**config.mk**
```make
export PLATFORM = asap7
export DESIGN_NAME = cache_bus_requester
export DESIGN_NICKNAME = d
export VERILOG_FILES = /design/src/rtl/cache_bus_requester.sv
export SDC_FILE = /design/constraint.sdc
export NUM_CORES = 2
export LEC_CHECK = 0
export CORE_ASPECT_RATIO = 0.9
export CORE_MARGIN = 1
export CORE_UTILIZATION = 35
export CORNER = TC
export CTS_BUF_LIST = BUFx2_ASAP7_75t_R
export DETAILED_ROUTE_END_ITERATION = 10
export DONT_BUFFER_PORTS = 1
export GPL_ROUTABILITY_DRIVEN = 1
export SYNTH_ARGS = -nofsm -noshare
export SYNTH_HDL_FRONTEND = slang
export SYNTH_SLANG_ARGS = --single-unit
```
**constraint.sdc**
```tcl
# times in ps, capacitances in fF
create_clock -name clk -period 5810 [get_ports clk]
set_input_delay 871.5 -clock clk [delete_from_list [all_inputs] [get_ports clk]]
set_output_delay 871.5 -clock clk [all_outputs]
set_load 10 [all_outputs]
```
**src/rtl/cache_bus_requester.sv**
```systemverilog
// Cache-side bus master: takes one line fill or write-back from the cache, bids for the
// memory bus, then issues an address beat followed by write beats or collected read beats.
module cache_bus_requester #(
  parameter int unsigned ADDR_W = 64,
  parameter int unsigned DATA_W = 64,
  parameter int unsigned BEATS  = 8
) (
  input  logic                      clk,
  input  logic                      reset,
  input  logic                      miss_req,
  input  logic                      miss_we,
  input  logic [ADDR_W-1:0]         miss_addr,
  input  logic [BEATS*DATA_W-1:0]   miss_wdata,
  output logic                      miss_ready,
  output logic                      fill_valid,
  output logic [BEATS*DATA_W-1:0]   fill_data,
  output logic                      wb_done,
  output logic                      bus_bid,
  input  logic                      bus_grant,
  output logic                      bus_reqcyc,
  output logic [DATA_W-1:0]         bus_req,
  output logic                      bus_reqtag,
  input  logic                      bus_reqack,
  input  logic                      bus_respcyc,
  input  logic [DATA_W-1:0]         bus_resp,
  output logic                      bus_respack
);

  localparam int unsigned LINE_W = BEATS * DATA_W;
  localparam int unsigned CNT_W  = (BEATS > 1) ? $clog2(BEATS) : 1;
  localparam logic [CNT_W-1:0] LAST_BEAT = CNT_W'(BEATS - 1);

  typedef enum logic [2:0] {
    IDLE  = 3'd0,
    BID   = 3'd1,
    ADDR  = 3'd2,
    WDATA = 3'd3,
    RDATA = 3'd4,
    DONE  = 3'd5
  } state_e;

  state_e              state_q, state_d;
  logic [CNT_W-1:0]    cnt_q, cnt_d;
  logic                we_q, we_d;
  logic [ADDR_W-1:0]   addr_q, addr_d;
  logic [LINE_W-1:0]   wline_q, wline_d;
  logic [LINE_W-1:0]   fill_q, fill_d;

  always_ff @(posedge clk or posedge reset) begin
    if (reset) begin
      state_q <= IDLE;
      cnt_q   <= '0;
      we_q    <= 1'b0;
      addr_q  <= '0;
      wline_q <= '0;
      fill_q  <= '0;
    end else begin
      state_q <= state_d;
      cnt_q   <= cnt_d;
      we_q    <= we_d;
      addr_q  <= addr_d;
      wline_q <= wline_d;
      fill_q  <= fill_d;
    end
  end

  // Request beats only go out while the grant is actually held; a dropped grant freezes the beat.
  always_comb begin
    state_d     = state_q;
    cnt_d       = cnt_q;
    we_d        = we_q;
    addr_d      = addr_q;
    wline_d     = wline_q;
    fill_d      = fill_q;
    miss_ready  = 1'b0;
    bus_bid     = 1'b0;
    bus_reqcyc  = 1'b0;
    bus_req     = '0;
    bus_reqtag  = 1'b0;
    bus_respack = 1'b0;
    fill_valid  = 1'b0;
    wb_done     = 1'b0;

    case (state_q)
      IDLE: begin
        miss_ready = 1'b1;
        if (miss_req) begin
          we_d    = miss_we;
          addr_d  = miss_addr;
          wline_d = miss_wdata;
          state_d = BID;
        end
      end
      BID: begin
        bus_bid = 1'b1;
        if (bus_grant) state_d = ADDR;
      end
      ADDR: begin
        bus_bid    = 1'b1;
        bus_reqcyc = bus_grant;
        bus_req    = DATA_W'(addr_q & ~ADDR_W'(6'h3f));
        bus_reqtag = we_q;
        if (bus_grant && bus_reqack) begin
          cnt_d   = '0;
          state_d = we_q ? WDATA : RDATA;
        end
      end
      WDATA: begin
        bus_bid    = 1'b1;
        bus_reqcyc = bus_grant;
        bus_req    = wline_q[int'(cnt_q)*DATA_W +: DATA_W];
        bus_reqtag = 1'b1;
        if (bus_grant && bus_reqack) begin
          cnt_d = cnt_q + CNT_W'(1);
          if (cnt_q == LAST_BEAT) state_d = DONE;
        end
      end
      RDATA: begin
        bus_bid     = 1'b1;
        bus_respack = bus_respcyc;
        if (bus_respcyc) begin
          fill_d[int'(cnt_q)*DATA_W +: DATA_W] = bus_resp;
          cnt_d = cnt_q + CNT_W'(1);
          if (cnt_q == LAST_BEAT) state_d = DONE;
        end
      end
      DONE: begin
        // Bid is low here so the arbiter always observes the release.
        fill_valid = ~we_q;
        wb_done    = we_q;
        state_d    = IDLE;
      end
      default: state_d = IDLE;
    endcase
  end

  assign fill_data = fill_q;

endmodule

```
Word-level counts from Yosys, hierarchy flattened
Index checks and enable logic that the tools add are counted.
- bits in registers: 1095
- logic and storage cells: 53
- add/sub/neg operators: 2
- equal/unequal tests: 11
- shift operators: 3
- muxes and demuxes: 21
- bitwise gates (word level): 1
- reductions and logical operators: 9
- operator list (kind ; count):
    bitwise mux 512 bit ; 1
    variable shift 64 x 34 -> 512 bit, first input constant ; 1
    indexed part select 512 x 10 -> 64 bit ; 1
    indexed part select 64 x 34 -> 512 bit ; 1
    one-hot mux 64 bit (2 select lines) ; 1
    negator 9 -> 34 bit ; 1
    two-way mux 3 bit ; 10
    one-hot mux 3 bit (5 select lines) ; 1
    != test 2 bit, second input constant ; 5
    equality test 3 bit, second input constant ; 3
    one-hot mux 3 bit (3 select lines) ; 1
    equality test 3 x 2 -> 1 bit, second input constant ; 2
    two-way mux 1 bit ; 6
    AND reduction 5 bit ; 1
    AND reduction 2 bit ; 2
    AND reduction 4 bit ; 1
    OR reduction 4 bit ; 1
    adder 3 x 1 -> 3 bit, second input constant ; 1
    equality test 3 x 1 -> 1 bit, second input constant ; 1
    zero test 3 bit ; 1
    nonzero test 3 bit ; 1
    one-hot mux 1 bit (2 select lines) ; 1
    OR reduction 2 bit ; 1
    logical AND 1 bit ; 1
    NOT 1 bit ; 1

Logic depth before layout (Yosys ltp)
- word-level depth: 4
- gate-level depth with buffers: 9
- gate-level depth less buffers: 5

Worst setup path after synthesis
Ideal clock, no wire load.
- kind: input-to-output
- from: input port bus_grant
- to: output port bus_reqcyc
- data arrival time: 932.7 ps
- required time: 4938.5 ps
- path slack: 4005.8 ps
- cell stages on the path: 1
- cell sequence: AND3x1
- word-level cells in the longest chain between the ends: 1
- ends and longest elaborated chain (item ; RTL line ; source):
    start, declared ; 19 ; input logic bus_grant,
    two-way mux 1 bit ; 84 ; case (state_q)
    end, declared ; 20 ; output logic bus_reqcyc,
Every way passes these cells.

Worst setup path in the final report
Ends and elaborated chain as after synthesis.

==> impl_metrics.py <==
metrics = {
    "clock_network": {
        "cts_resized": 0,
        "cts_max_path_buffers": 3,
        "cts_setup_buffers": 0,
        "cts_hold_buf": 0,
        "clk-insertion-delay-late_ps": 167,
        "clockRootBuffer": "BUFx2",
        "cts_sinks": 1089,
        "cts_tree": "built",
        "cts_max_level": 4,
        "cts.reportedPaths.clkPinSlew_ps": 25,
        "numCtsBuffers": 192,
    },
    "yosys": {
        "synth.yosys.seq_area_share_pct": 55.7,
        "synth_cell_types": 29,
        "synth_seq_cells": 1089,
        "syn-instance-count": 4917,
        "syn_avg_cell_area_sq_um": 0.151,
        "syn_area_sq_um": 741,
        "synth_warnings": 1,
    },
    "layout": {
        "fill_cells": 10100,
        "final_nets": 6557,
        "drive_gt1_share_pct": 19.1,
        "fin_area_sq_um": 804,
        "diodes": 0,
        "synthToLayoutAreaGrowth_pct": 8.53,
    },
    "critical_path": {
        "start_kind": "primary input",
        "cp-end-kind": "output pin",
        "cp_max_fo": 4,
        "critPathRequiredTime_ps": 4939,
        "timing.critical_path.from": "bus_grant",
        "arrival_ps": 944,
        "critPathKind": "primary input to output pin",
        "cp_cell_sequence": "AND3x1",
        "slowest_delay_ps": 67,
        "cp_slowest_cell": "AND3x1",
        "r2r_start": "state_q[2]",
        "path_buf_inv": 0,
        "crit_family": "simple AND/OR/NAND/NOR gates",
        "r2r_slack_ps": 5099,
    },
    "drt": {
        "drc": 0,
        "wl_per_cell_um": 3.66,
        "num_vias": 50600,
        "first_pass_iters": 4,
        "drt_iter0_drc": 1507,
        "wl_m3_mm": 10.3,
        "wl_m4_mm": 4.19,
        "via_per_inst": 7.86,
        "m2_length_mm": 7.37,
        "ant_nets": 0,
        "wl_mm": 23.6,
    },
    "timing": {
        "finalSetupViolations": 0,
        "setup_tns_ps": 0,
        "tightest_slew_ps": 576,
        "fin_worst_skew_ps": 19.2,
        "max_freq_mhz": 551,
        "finalCritPeriodShare_pct": 31.3,
        "report.final.hold_viol_count": 0,
        "relSlewSlack_pct": -80.0,
        "finalCriticalPeriod_ps": 1816,
        "rsz0062_at_grt": "no",
        "drv_slew": 244,
    },
    "grt": {
        "grt_pass1_vias": 43500,
        "grt_start_max_net_pins": 190,
        "grt_busiest_layer": "M2",
        "grt_pass1_wl_mm": 32.2,
        "groute.layer.m3.usage_pct": 21.5,
        "use_m4_pct": 8.17,
        "grt.total_usage_pct": 11.8,
        "gr-usage-m2_pct": 24.2,
        "grt-ovfl-total": 0,
    },
    "hold_path": {
        "min-delay-start": "addr_q[55]",
        "hp-class": "flop to flop",
    },
    "place": {
        "globalplace.congestion": 0.586,
        "placed_area_sq_um": 777,
        "io_buffer_count": 0,
        "dp_hpwl_mm": 16.8,
    },
    "run_status": {
        "outcome": "finished with violations",
        "violations": "slew limit",
    },
    "pwr": {
        "power_leakage_nw": 490,
        "p_per_area_nw_per_um2": 1400,
        "worst_ir_drop_vdd_mv": 0.795,
    },
    "floorplan": {
        "io_pins": 1230,
        "rows": 161,
        "die_area_sq_um": 2310,
        "fp.dieW_um": 50.5,
        "initial_utilization_pct": 35.2,
        "die_y_um": 45.6,
        "core_sq_um": 2110,
    },
    "run": {
        "max_cap_viol_count": 0,
    },
}
-- report_power, final --
part	switching (W)	internal (W)	total (W)	leakage [nW]
Sequential	0.0000720	0.000367	0.000439	207
Clock	0.0000857	0.0000495	0.000135	22.2
Combinational	0.000358	0.000192	0.000551	260
Total	0.000516	0.000608	0.00112	490
-- cells by family after synthesis --
logic type,count (synthesis),synth area share (%)
xor+xnor,1,0.0216
simple gates,1301,15.4
flops,1089,55.7
compound gates,1564,21.3
other cells,1,0.00590
buf+inv,961,7.59
-- Yosys cell counts (all sizes together) --
library cell,n,share of area (%)
OA211,76,1.2
AO22,36,0.64
NAND2,558,6.6
BUF,350,4.0
OR4,1,0.014
AOI22,1,0.020
XNOR2,1,0.022
AOI21,57,0.90
INV,611,3.6
AND4,5,0.069
DFFASRHQN,1089,56
AO32,59,0.93
TIEHI,1,0.0059
AO221,2,0.039
OAI22,65,1.3
AND5,1,0.016
AND3,14,0.17
OAI21,4,0.063
NOR2,541,6.4
OA22,23,0.45
AND2,107,1.3
AO21,682,8.1
OR3,74,0.87
OA21,559,7.7
-- routing by layer --
layer,share of wire [%],vias to the layer above
M5,7.1,10
M3,44,4267
M7,0,-
M4,18,957
M6,0,0
M1,-,16800
M2,31,28600
-- worst reg2reg max path, stage by stage, from the launching register on --
cell,delay [ps]
DFFASRHQNx1,108
AND3x1,100
NAND2x2,78
BUFx6f,53
BUFx24,91
BUFx6f,91
NAND2x1,134
OA21x2,29
-- through the flow --
| step | setup WS, ps | utilization, % | hold slack, ps | std cells | total power (W) |
|---|---|---|---|---|---|
| after floorplan | 1877 | - | 58.7 | 6005 | 0.000954 |
| after global placement | 3994 | 36.9 | 60.2 | 6114 | 0.000992 |
| after detailed placement | 3994 | 36.9 | 60.8 | 6114 | 0.000995 |
| after CTS | 3994 | 38.1 | 59.7 | 6433 | 0.00113 |
| after global routing | 3993 | 38.2 | 61.0 | 6438 | 0.00116 |
| final | 3994 | 38.2 | 59.3 | 6438 | 0.00112 |
-- flip-flops by register name, indices dropped and copies added (netlist names) --
register	flops
cnt_q	3
state_q	3
wline_q	512
we_q	1
fill_data	512
addr_q	58
-- path summary, 6_finish.rpt --
path | endpoint | cells past startpoint
setup / recovery | bus_reqcyc | 1
hold / removal | addr_q[55] | 1
setup reg to reg | wline_q[115] | 7
hold reg to reg | addr_q[55] | 1
max in group asynchronous | fill_data[417] | 6
min in group asynchronous | wline_q[237] | 1
-- placed cells by master, fill, tap and decap left out, types with 31 or more instances in the layout --
master / n
DFFASRHQNx1: 1089
TIEHIx1: 1089
AO21x1: 682
INVx1: 607
OA21x2: 559
NAND2x1: 556
NOR2x1: 540
BUFx2: 274
AND2x2: 107
OA211x2: 76
OR3x1: 74
OAI22x1: 65
AO32x1: 59
AOI21x1: 57
AO22x1: 36
BUFx3: 34
INVx2: 31
-- cell type report --
cell class	instances	area, sq um	area share [%]
timing repair buffer	61	8.78	1.09
tap	403	11.8	1.46
clock inverter	45	4.53	0.564
multi-input combinational	2866	272	33.8
sequential	1089	413	51.3
inverter	611	26.8	3.34
tie	1089	47.6	5.92
clock buffer	274	20.0	2.48
Power figures use the tool's default switching activity.
